--- src/rtl/ctrl_pipe.sv ---
// Pipelined RV32I control decoder: ID decode -> EX -> MEM chain -> WB with stall, flush and hazard control.
// Optional macro CTRL_FWD_EN adds fwd_a/fwd_b forwarding selects and narrows hazard detection to load-use.
module ctrl_pipe #(
  parameter int unsigned MEM_STAGES = 1,
  parameter int unsigned RF_ADDR_W  = 5
) (
  input  logic                 clk,
  input  logic                 rst,
  input  logic                 id_valid,
  output logic                 id_ready,
  input  logic [6:0]           id_opcode,
  input  logic [2:0]           id_funct3,
  input  logic [RF_ADDR_W-1:0] id_rd,
  input  logic [RF_ADDR_W-1:0] id_rs1,
  input  logic [RF_ADDR_W-1:0] id_rs2,
  input  logic                 stall_in,
  input  logic                 ex_take_branch,
  output logic                 PC_Mux,
  output logic [1:0]           ALU_Mux,
  output logic                 SE2_Ctrl,
  output logic                 CSRW_Mux,
  output logic [1:0]           Branch_Mux,
  output logic                 flush_out,
  output logic [1:0]           RByteEn_DM,
  output logic [3:0]           WByteEn_DM,
  output logic [1:0]           DM_Mux,
  output logic                 WrEn_RF,
  output logic [1:0]           WD_Mux,
  output logic [RF_ADDR_W-1:0] wb_rd,
  output logic                 hazard_stall
`ifdef CTRL_FWD_EN
  ,
  output logic [1:0]           fwd_a,
  output logic [1:0]           fwd_b
`endif
);

  localparam logic [6:0] OP_LD    = 7'b0000011;
  localparam logic [6:0] OP_ST    = 7'b0100011;
  localparam logic [6:0] OP_BR    = 7'b1100011;
  localparam logic [6:0] OP_OPI   = 7'b0010011;
  localparam logic [6:0] OP_SYS   = 7'b1110011;
  localparam logic [6:0] OP_AUIPC = 7'b0010111;
  localparam logic [6:0] OP_LUI   = 7'b0110111;
  localparam logic [6:0] OP_JALR  = 7'b1100111;
  localparam logic [6:0] OP_JAL   = 7'b1101111;

  typedef struct packed {
    logic                 valid;
    logic                 jump;
    logic                 br;
    logic                 ld;
    logic [1:0]           alu_mux;
    logic                 se2;
    logic                 csrw;
    logic [1:0]           branch_mux;
    logic [1:0]           rbyte;
    logic [3:0]           wbyte;
    logic [1:0]           dm_mux;
    logic                 wren;
    logic [1:0]           wd_mux;
    logic [RF_ADDR_W-1:0] rd;
    logic [RF_ADDR_W-1:0] rs1;
    logic [RF_ADDR_W-1:0] rs2;
  } ctrl_t;

  ctrl_t id_dec;
  ctrl_t ex_q;
  ctrl_t mem_q [MEM_STAGES];
  ctrl_t mem_last;
  ctrl_t wb_q;

  logic is_ld, is_st, is_br, is_opi, is_sys, is_auipc, is_lui, is_jalr, is_jal, is_x100011;
  logic pc_mux_int, flush, raw_any, hazard;
  logic unused_wb;

  assign is_ld      = id_opcode == OP_LD;
  assign is_st      = id_opcode == OP_ST;
  assign is_br      = id_opcode == OP_BR;
  assign is_opi     = id_opcode == OP_OPI;
  assign is_sys     = id_opcode == OP_SYS;
  assign is_auipc   = id_opcode == OP_AUIPC;
  assign is_lui     = id_opcode == OP_LUI;
  assign is_jalr    = id_opcode == OP_JALR;
  assign is_jal     = id_opcode == OP_JAL;
  assign is_x100011 = id_opcode[5:0] == 6'b100011;

  always_comb begin
    id_dec            = '0;
    id_dec.valid      = 1'b1;
    id_dec.jump       = is_auipc | is_jalr | is_jal;
    id_dec.br         = is_br;
    id_dec.ld         = is_ld;
    id_dec.alu_mux    = {is_jalr | is_ld | is_opi | is_x100011,
                         (is_opi & (id_funct3[1:0] == 2'b01)) | is_x100011};
    id_dec.se2        = is_br;
    id_dec.csrw       = is_sys & id_funct3[2];
    id_dec.branch_mux = {is_jalr | is_ld | is_jal, is_auipc | is_lui | is_jal};
    id_dec.rbyte      = id_funct3[1:0];
    if (is_st) begin
      case (id_funct3)
        3'd0:    id_dec.wbyte = 4'b0001;
        3'd1:    id_dec.wbyte = 4'b0011;
        3'd2:    id_dec.wbyte = 4'b1111;
        default: id_dec.wbyte = 4'b0000;
      endcase
    end
    id_dec.dm_mux     = {is_ld & ~id_funct3[1],
                         is_ld & ((id_funct3 == 3'b010) | (id_funct3[2:1] == 2'b10))};
    id_dec.wren       = ~is_br & ~is_st;
    id_dec.wd_mux     = {is_auipc, is_lui};
    id_dec.rd         = id_rd;
    id_dec.rs1        = id_rs1;
    id_dec.rs2        = id_rs2;
  end

  function automatic logic raw_hit(input ctrl_t s, input logic [RF_ADDR_W-1:0] a,
                                   input logic [RF_ADDR_W-1:0] b);
    return s.valid & s.wren & (s.rd != '0) & ((s.rd == a) | (s.rd == b));
  endfunction

  assign mem_last = mem_q[MEM_STAGES-1];

  // With forwarding only loads short of the last MEM stage are unresolvable;
  // without it every in-flight writer blocks ID until it has left WB.
  always_comb begin
    raw_any = 1'b0;
`ifdef CTRL_FWD_EN
    raw_any = raw_hit(ex_q, id_rs1, id_rs2) & ex_q.ld;
    for (int unsigned i = 0; i < MEM_STAGES; i++) begin
      if (i + 1 < MEM_STAGES)
        raw_any = raw_any | (raw_hit(mem_q[i], id_rs1, id_rs2) & mem_q[i].ld);
    end
`else
    raw_any = raw_hit(ex_q, id_rs1, id_rs2) | raw_hit(wb_q, id_rs1, id_rs2);
    for (int unsigned i = 0; i < MEM_STAGES; i++)
      raw_any = raw_any | raw_hit(mem_q[i], id_rs1, id_rs2);
`endif
  end

  assign pc_mux_int = ex_q.valid & (ex_q.jump | (ex_q.br & ex_take_branch));
  assign flush      = pc_mux_int & ~stall_in;
  assign hazard     = id_valid & raw_any & ~flush & ~stall_in;

  always_ff @(posedge clk or posedge rst) begin
    if (rst) begin
      ex_q <= '0;
      for (int unsigned i = 0; i < MEM_STAGES; i++) mem_q[i] <= '0;
      wb_q <= '0;
    end else if (!stall_in) begin
      ex_q     <= (id_valid & ~flush & ~hazard) ? id_dec : '0;
      mem_q[0] <= ex_q;
      for (int unsigned i = 1; i < MEM_STAGES; i++) mem_q[i] <= mem_q[i-1];
      wb_q     <= mem_last;
    end
  end

  assign id_ready     = ~rst & ~stall_in & ~hazard;
  assign hazard_stall = hazard;
  assign flush_out    = flush;

  assign PC_Mux     = pc_mux_int;
  assign ALU_Mux    = ex_q.valid ? ex_q.alu_mux    : '0;
  assign SE2_Ctrl   = ex_q.valid & ex_q.se2;
  assign CSRW_Mux   = ex_q.valid & ex_q.csrw;
  assign Branch_Mux = ex_q.valid ? ex_q.branch_mux : '0;

  assign RByteEn_DM = mem_last.valid ? mem_last.rbyte  : '0;
  assign WByteEn_DM = mem_last.valid ? mem_last.wbyte  : '0;
  assign DM_Mux     = mem_last.valid ? mem_last.dm_mux : '0;

  assign WrEn_RF    = wb_q.valid & wb_q.wren;
  assign WD_Mux     = wb_q.valid ? wb_q.wd_mux : '0;
  assign wb_rd      = wb_q.valid ? wb_q.rd     : '0;

`ifdef CTRL_FWD_EN
  function automatic logic [1:0] fwd_sel(input logic [RF_ADDR_W-1:0] rs, input ctrl_t m,
                                         input ctrl_t w);
    if (m.valid & m.wren & (m.rd != '0) & (m.rd == rs)) return 2'b01;
    if (w.valid & w.wren & (w.rd != '0) & (w.rd == rs)) return 2'b10;
    return 2'b00;
  endfunction

  assign fwd_a = ex_q.valid ? fwd_sel(ex_q.rs1, mem_last, wb_q) : '0;
  assign fwd_b = ex_q.valid ? fwd_sel(ex_q.rs2, mem_last, wb_q) : '0;
`endif

  assign unused_wb = ^wb_q;

endmodule

--- config.mk ---
export PLATFORM = asap7
export DESIGN_NAME = ctrl_pipe
export DESIGN_NICKNAME = d
export VERILOG_FILES = /design/src/rtl/ctrl_pipe.sv
export SDC_FILE = /design/constraint.sdc
export NUM_CORES = 1
export LEC_CHECK = 0
export BUFFER_PORTS_ARGS = -buffer_cell BUFx4_ASAP7_75t_R
export CORE_ASPECT_RATIO = 0.6
export CORE_MARGIN = 0.5
export CORE_UTILIZATION = 50
export CORNER = TC
export CTS_BUF_LIST = BUFx4_ASAP7_75t_R
export DETAILED_ROUTE_END_ITERATION = 8
export PLACE_DENSITY = 0.74
export SETUP_SLACK_MARGIN = 2.0
export SLEW_MARGIN = 20
export SYNTH_ARGS = -nofsm -noshare
export SYNTH_HDL_FRONTEND = slang
export SYNTH_SLANG_ARGS = --single-unit
--- constraint.sdc ---
# times in ps, capacitances in fF
create_clock -name clk -period 665 [get_ports clk]
set_input_delay 33.25 -clock clk [delete_from_list [all_inputs] [get_ports clk]]
set_output_delay 33.25 -clock clk [all_outputs]
set_load 10 [all_outputs]
# After elaboration in Yosys (flattened, before gate mapping)
# Index checks and enable logic that the tools add are counted.
# classes
n_eq_ne	20
muxes	10
bitwise_logic	49
reduce_logical	4
# ops
cell	count
$mux 36	1
$eq 5x5->1	6
$eq 7x7->1 const B	4
$and 1x1->1	26
$or 1x1->1	16
$reduce_bool 5->1	3
$eq 7x5->1 const B	2
$eq 7x6->1 const B	2
$pmux 4 s3	1
$mux 2	5
$mux 4	2
$eq 7x2->1 const B	1
$not 1->1	7
$eq 6x6->1 const B	1
$mux 5	1
$eq 3x1->1 const B	1
$eq 3x2->1 const B	1
$logic_not 3->1	1
$eq 2x1->1 const B	1
$eq 2x2->1 const B	1
# word_totals
register_bits	51
in_bits	30
out_inout_bits	26
elab_cells	107

# Longest topological paths before layout
# Gate-level depths: netlist of run 1.
# logic_depth
ltp_word	11
depth_mapped	6
ltp_nobuf	5

# Least setup slack after synthesis of run 1
# OpenSTA, ideal clock, no wires.
# synth_path
kind	register -> output
from	register mem_q, in the netlist mem_last[13]
to	output id_ready
t_arrival_ps	282.6
required_ps	631.8
slack_ps	349.2
path_stages_with_launch	7
path_buffers	1
cell_sequence	DFFASRHQNx1 > XNOR2x2 > OR5x1 > AO21x1 > AND3x2 > BUFx3 > OA211x2
# synth_via
elab_chain_len	9
# synth_lines
item	line_no	text
start: declaration	69	ctrl_t mem_q [MEM_STAGES];
$eq 5x5->1 / $reduce_bool 5->1 (equally long branches)	119	return s.valid & s.wren & (s.rd != '0) & ((s.rd == a) | (s.rd == b));
$or 1x1->1 / $and 1x1->1 (equally long branches)	119	
$and 1x1->1 *	119	
$or 1x1->1 *	137	raw_any = raw_any | raw_hit(mem_q[i], id_rs1, id_rs2);
$and 1x1->1 * (3 in series)	143	assign hazard = id_valid & raw_any & ~flush & ~stall_in;
$not 1->1 *	158	assign id_ready = ~rst & ~stall_in & ~hazard;
$and 1x1->1 *	158	
end: declaration	10	output logic id_ready,
# Every way passes the cells marked *; elsewhere a longest branch is shown, timed or not.

# Final worst setup path of run 1
# layout_path
from	register mem_q, in the netlist mem_last[10]
to	output id_ready
# The elaborated chain is that of the path after synthesis.

==> results of run 1 <==
-- cell usage in the layout, fill, tap and decap left out --
cell	count
AO32x1	16
OAI22x1	1
BUFx2	3
OR3x1	6
DFFASRHQNx1	48
AND3x2	1
NOR2x1	26
INVx2	2
OR5x1	6
AO21x1	6
OAI21x1	2
AND2x2	13
NAND3x1	1
AND4x1	3
OA21x2	18
OR4x1	3
INVx1	34
AOI21x1	10
INVx5	1
AND3x1	5
XOR2x2	1
AO22x1	6
TIEHIx1	48
BUFx4	60
OA211x2	1
XNOR2x2	30
NAND2x1	19
AND5x1	5
AO31x2	1
-- registers in the layout, summed over array words and instances (netlist names) --
register / count
wb_q: 9
ex_q: 23
mem_last: 16
-- cells by family after synthesis --
family,count (synthesis),share of synthesized area (%)
other,1,0.107
buffers and inverters,51,6.64
flip-flops,48,44.3
AO/OA/AOI/OAI,61,16.8
AND/OR/NAND/NOR,88,20.0
XOR/XNOR,31,12.1
-- per-stage QoR --
step,hold WS [ps],area [um^2],total power [mW],setup WS (ps),instances
floorplan,43.3,43.1,0.131,349,327
global placement,57.4,49.0,0.146,303,416
detailed placement,58.6,49.0,0.147,297,416
CTS,0.645,49.7,0.189,241,423
global route,0.428,49.9,0.194,229,426
finish,3.50,49.9,0.188,240,426
-- final timing paths --
kind / from / end / slack (ps) / cells after the start
max in group asynchronous: rst / ex_q[34] / 590 / 2
max reg2reg: mem_last[10] / ex_q[10] / 367 / 5
min reg2reg: mem_last[15] / wb_q[15] / 54 / 1
max: mem_last[10] / id_ready / 240 / 6
min: id_rd[3] / ex_q[13] / 3 / 2
min in group asynchronous: rst / mem_last[21] / 26 / 2
-- worst max-delay path, cell delays in order, from the launching register on --
cell and delay [ps]:
DFFASRHQNx1 85, XNOR2x2 45, OR5x1 47, AO21x1 22
AND3x2 41, OA211x2 48, BUFx4 39
-- per-layer routing --
metal	vias to the layer above	wire length [um]	GRT usage [%]
M4	38	78	3.27
M3	208	326	15.7
M2	1596	343	26.0
M7	-	0	0
M5	0	19	2.32
M6	0	0	0
M1	1090	-	-
-- power by group --
group / switching [mW] / leakage (nW) / total [mW] / internal (mW)
combinational: 0.0345 / 25.2 / 0.0656 / 0.0310
sequential: 0.0115 / 7.85 / 0.0801 / 0.0686
clock: 0.0275 / 0.776 / 0.0426 / 0.0151
-- cell type report --
cell class | instances | area [um^2] | share of cell area, %
inverters | 35 | 1.55 | 3.10
tie cells | 48 | 2.10 | 4.21
multi-input cells | 180 | 20.1 | 40.3
clock buffers | 5 | 0.510 | 1.02
clock inverters | 2 | 0.160 | 0.322
well taps | 50 | 1.46 | 2.92
flip-flops and latches | 48 | 18.2 | 36.5
repair buffers | 58 | 5.83 | 11.7
-- what timing repair did --
| item | 4_1_cts | 5_1_grt |
|---|---|---|
| hold buffers | 0 | 3 |
| endpoints found under the setup margin | 0 | 0 |
| endpoints found under the hold margin | 0 | 3 |
| setup buffers | 0 | 0 |
-- Yosys cell counts, drive strengths merged (3+ instances only) --
master / number / area, um^2
AO32: 16 / 1.87
NOR2: 26 / 2.27
OA21: 18 / 1.84
XNOR2: 30 / 4.81
OR3: 6 / 0.525
AOI21: 10 / 1.17
AND5: 5 / 0.583
INV: 35 / 1.53
DFFASRHQN: 48 / 18.2
OR4: 3 / 0.306
AND4: 3 / 0.306
OR5: 6 / 0.700
AO21: 6 / 0.525
AO22: 6 / 0.787
BUF: 16 / 1.20
NAND2: 19 / 1.66
AND2: 13 / 1.14
AND3: 6 / 0.539
==> out/qor.txt, run 1 <==
Outcome: completed
Num CTS Buffers: 5
Initial Util: 52.4%
Core outline area: 78.4 um^2
Max-cap violations: 0
Top FF cell, synth: DFFASRHQNx1
WP data required: 632 ps
Max Fclk: 2.35 GHz
Clk slew on worst S/H paths: 27 ps
Sequential share of the synthesized area: 44.3%
Synth Warn #: 1
Asr flop ratio synth: 100%
Die area: 102 um^2
Placer Congestion: 0.555
Total gr overflow: 0
Worst slew pin tran: 223 ps
Post_cts resized: 0
Worst Setup End Kind: output port
Die height: 8.02 um
CTS tree: built
Die width: 12.7 um
Final ANT Viol Nets: 0
Mean Syn Cell Area: 0.147 um^2
Min cycle time layout: 425 ps
Power density over the cells: 3770 nW/um^2
Insertion delay to the later sink of the worst-skew pair: 58 ps
#FFs+latches synth: 48
P_leak: 33.8 nW
# fillers: 434
Avg Vias per Cell: 6.88
Port bufs: 55
Slew Limit Fails: 0
First-pass GRT wire length: 1.24 mm
Unrepaired setup endpoints after global routing: false
Startpoint type of the worst setup path: flip-flop
WL/cell: 1.80 um
Initial drt markers: 59
Layout cell share with drive strength beyond 1: 34.8%
Nets: 406
# IOs: 56
VDD IR-drop max: 1.06 mV
Overall routed net length: 768 um
Vias in the first global route: 2619
Post-route DRC violation count: 0
Synthesized instance count: 280
Root buf cell: BUFx4
Distinct cells, synth: 27
Total Routing Usage GR: 9.58%
Area delta synth->final: 21.5%
Clock skew: 3.30 ps
Fin crit share: 63.9%
Max Fanout on Critical Path: 25
Clk sinks: 48
Hpwl dp: 572 um
Diodes inserted: 0
Largest net degree at the start of global routing: 67
Kind of critical path: reg2out
Hold Fails Final Rpt: 0
Setup TNS: 0 ps
DRT Pass-1 Iters: 2
# rows: 25
Hold Crit Class: in2reg
Mapped cell area: 41.0 um^2
Vias after detailed routing: 2932
Relative slew slack: 30.2%
Fin util: 63.6%
Final Setup Violations: 0
CTS Buffer Depth: 2
Critical path arrival: 392 ps
H-tree depth: 2
Power figures use the tool's default switching activity.
==> inputs of run 2 (changes only) <==
--- a/config.mk
+++ b/config.mk
@@ -12,7 +12,7 @@
 export CORNER = TC
 export CTS_BUF_LIST = BUFx4_ASAP7_75t_R
 export DETAILED_ROUTE_END_ITERATION = 8
-export PLACE_DENSITY = 0.74
+export PLACE_DENSITY = 0.76
 export SETUP_SLACK_MARGIN = 2.0
 export SLEW_MARGIN = 20
 export SYNTH_ARGS = -nofsm -noshare
==> constraint.sdc (replaced) <==
# times in ps, capacitances in fF
create_clock -name clk -period 369 [get_ports clk]
set_input_delay 18.45 -clock clk [delete_from_list [all_inputs] [get_ports clk]]
set_output_delay 18.45 -clock clk [all_outputs]
set_load 10 [all_outputs]
==> run 2 against run 1 <==
Utilization up 3.8 points. Sequential share of layout area down 2.1 points. Cell count up 7.3%. Clock power up 95%. Sequential power up 70%. Via count up 4.1%. Worst setup slack worse by 230 ps. Combinational power up 110%. Clock skew up 0.84 ps. Count of clock-buffer cells in the layout unchanged. Critical path type unchanged. Critical endpoint unchanged. Highest routed layer unchanged.
==> out/qor.txt, run 2 (same netlist as run 1, synthesis figures left out) <==
Outcome: completed
Die area: 102 um^2 (unchanged)
Fin util: 67.5% (+3.8 points)
M2 Resource Use GR: 27.7% (+1.7 points)
Switching power: 140 uW (+91%)
Post-route setup slack: 12.2 ps (-228 ps)
Worst slack at placement: 46.2 ps (-251 ps)
Sequential power share: 37.7% (-4.8 points)
Internal power: 220 uW (+92%)
Core outline area: 78.4 um^2 (unchanged)
Worst Setup End Kind: output port
Combinational share of power: 39.2% (+4.4 points)
Fin crit share: 96.7%
CTS Buffer Depth: 2 (unchanged)
Final ANT Viol Nets: 0 (unchanged)
GR peak layer: M2
Max Fanout on Critical Path: 4 (-84%)
Sw Share: 39.0% (-0.081 points)
Die height: 8.02 um (unchanged)
# IOs: 56 (unchanged)
Final instance area: 52.9 um^2 (+6.0%)
Layout cell share with drive strength beyond 1: 39.8% (+5.0 points)
VDD IR-drop max: 3.04 mV (+190%)
Area delta synth->final: 28.8%
Nets: 436 (+7.4%)
Clk sinks: 48 (unchanged)
WL M2: 343 um (unchanged)
Num CTS Buffers: 5 (unchanged)
Reg area: 18.2 um^2 (unchanged)
First-pass GRT wire length: 1.32 mm (+6.2%)
Hold Crit Class: in2reg
Top reg by flops: ex_q
Placer Congestion: 0.605 (+8.9%)
Area of the multi-input gates: 20.2 um^2 (+0.51%)
Post-route DRC violation count: 0 (unchanged)
Diodes inserted: 0 (unchanged)
Final Setup Violations: 0 (unchanged)
Hold Fails Final Rpt: 0 (unchanged)
Min cycle time layout: 357 ps
Max Fclk: 2.80 GHz
Total Routing Usage GR: 9.99% (+0.41 points)
Total gr overflow: 0 (unchanged)
Root buf cell: BUFx4
Port bufs: 55 (unchanged)
Clock group share of total power: 23.0% (+0.4 points)
Vias in the first global route: 2737 (+4.5%)
Slew Limit Fails: 0 (unchanged)
Most common cell after layout, fill and taps aside: BUFx4
Global Route M3 Usage: 16.4% (+0.70 points)
Relative slew slack: 50.1% (+20 points)
WP data required: 351 ps (-281 ps)
Initial drt markers: 150 (+150%)
Global-route track usage on M4: 3.27% (unchanged)
Avg Vias per Cell: 6.68 (-3.0%)
Unrepaired setup endpoints after global routing: false
Clk slew on worst S/H paths: 29 ps (+2 ps)
WL/cell: 1.77 um (-1.8%)
# rows: 25 (unchanged)
P_leak: 37.2 nW (+10%)
Kind of critical path: reg2out
Insertion delay to the later sink of the worst-skew pair: 58 ps (about the same)
Largest net degree at the start of global routing: 66 (-1.5%)
DRT Pass-1 Iters: 4 (+2)
# fillers: 397 (-8.5%)
Worst slew pin tran: 160 ps (-63.7 ps)
Total Power: 360 uW (+91%)
Critical path arrival: 338 ps (-53 ps)
Most frequent cells in the layout: BUFx4 (59), DFFASRHQNx1 (48), TIEHIx1 (48)
Max FFs per register: 23 (unchanged)
Clock skew: 4.14 ps (+0.838 ps)
Startpoint type of the worst setup path: flip-flop
Overall routed net length: 809 um (+5.3%)
WL M4: 101 um (+29%)
Post-Place Cell Area: 49.6 um^2 (+1.3%)
M3 wire length: 344 um (+5.5%)
Hpwl dp: 604 um (+5.6%)
Setup TNS: 0 ps (unchanged)
Vias after detailed routing: 3052 (+4.1%)
H-tree depth: 2 (unchanged)
Initial Util: 52.4% (unchanged)
Die width: 12.7 um (unchanged)
CTS tree: built
Power density over the cells: 6810 nW/um^2 (+80%)
Max-cap violations: 0 (unchanged)
==> run 2: final cells by class <==
type	instances	share of cell area, %
clock buffers	5	0.965
clock inverters	3	0.882
inverters	35	2.92
multi-input cells	180	38.2
flip-flops and latches	48	34.4
well taps	50	2.76
tie cells	48	3.97
repair buffers	88	15.9
==> run 2: repair_timing <==
action                                 in CTS  in global routing
setup endpoints to repair                   1                  1
endpoints found under the hold margin       9                  0
setup buffers                              18                  0
hold buffers                                8                  0
pin swaps                                   2                  1
gates resized for setup                     2                  1
==> run 2: metal layers <==
metal / vias to the layer above / share of wire (%)
M3: 228 / 43
M5: 0 / 2.5
M4: 38 / 12
M7: - / 0
M6: 0 / 0
M2: 1635 / 42
M1: 1151 / -
==> run 2: worst max-delay path, cell delays in order, from the launching register on <==
cell and delay [ps]:
DFFASRHQNx1 76, XNOR2x2 41, OR5x1 46, AO21x1 25, AND3x4 31, OA211x2 34
BUFx6f 24
==> run 2: power by group through the flow <==
stage,logic (mW),registers [mW],clock network [mW]
floorplan,0.0974,0.140,0
global route,0.146,0.137,0.0871
CTS,0.141,0.136,0.0826
global placement,0.126,0.141,0
finish,0.141,0.136,0.0830
detailed placement,0.127,0.142,0
==> run 2: final timing paths <==
kind	end	startpoint	slack (ps)	depth (start not counted)
setup reg to reg	ex_q[25]	ex_q[13]	50	7
setup / recovery	id_ready	ex_q[13]	12	6
max in group asynchronous	mem_last[12]	rst	318	3
hold / removal	ex_q[10]	id_rd[0]	3	3
hold reg to reg	wb_q[16]	mem_last[16]	53	1
min in group asynchronous	mem_last[20]	rst	8	3
==> run 2: metrics by stage <==
stage          hold WS [ps]  std cells
6_report               2.67        457
2_1_floorplan          28.5        327
4_1_cts                2.93        457
3_3_place_gp           52.9        423
5_1_grt               0.247        457
3_5_place_dp           52.9        423
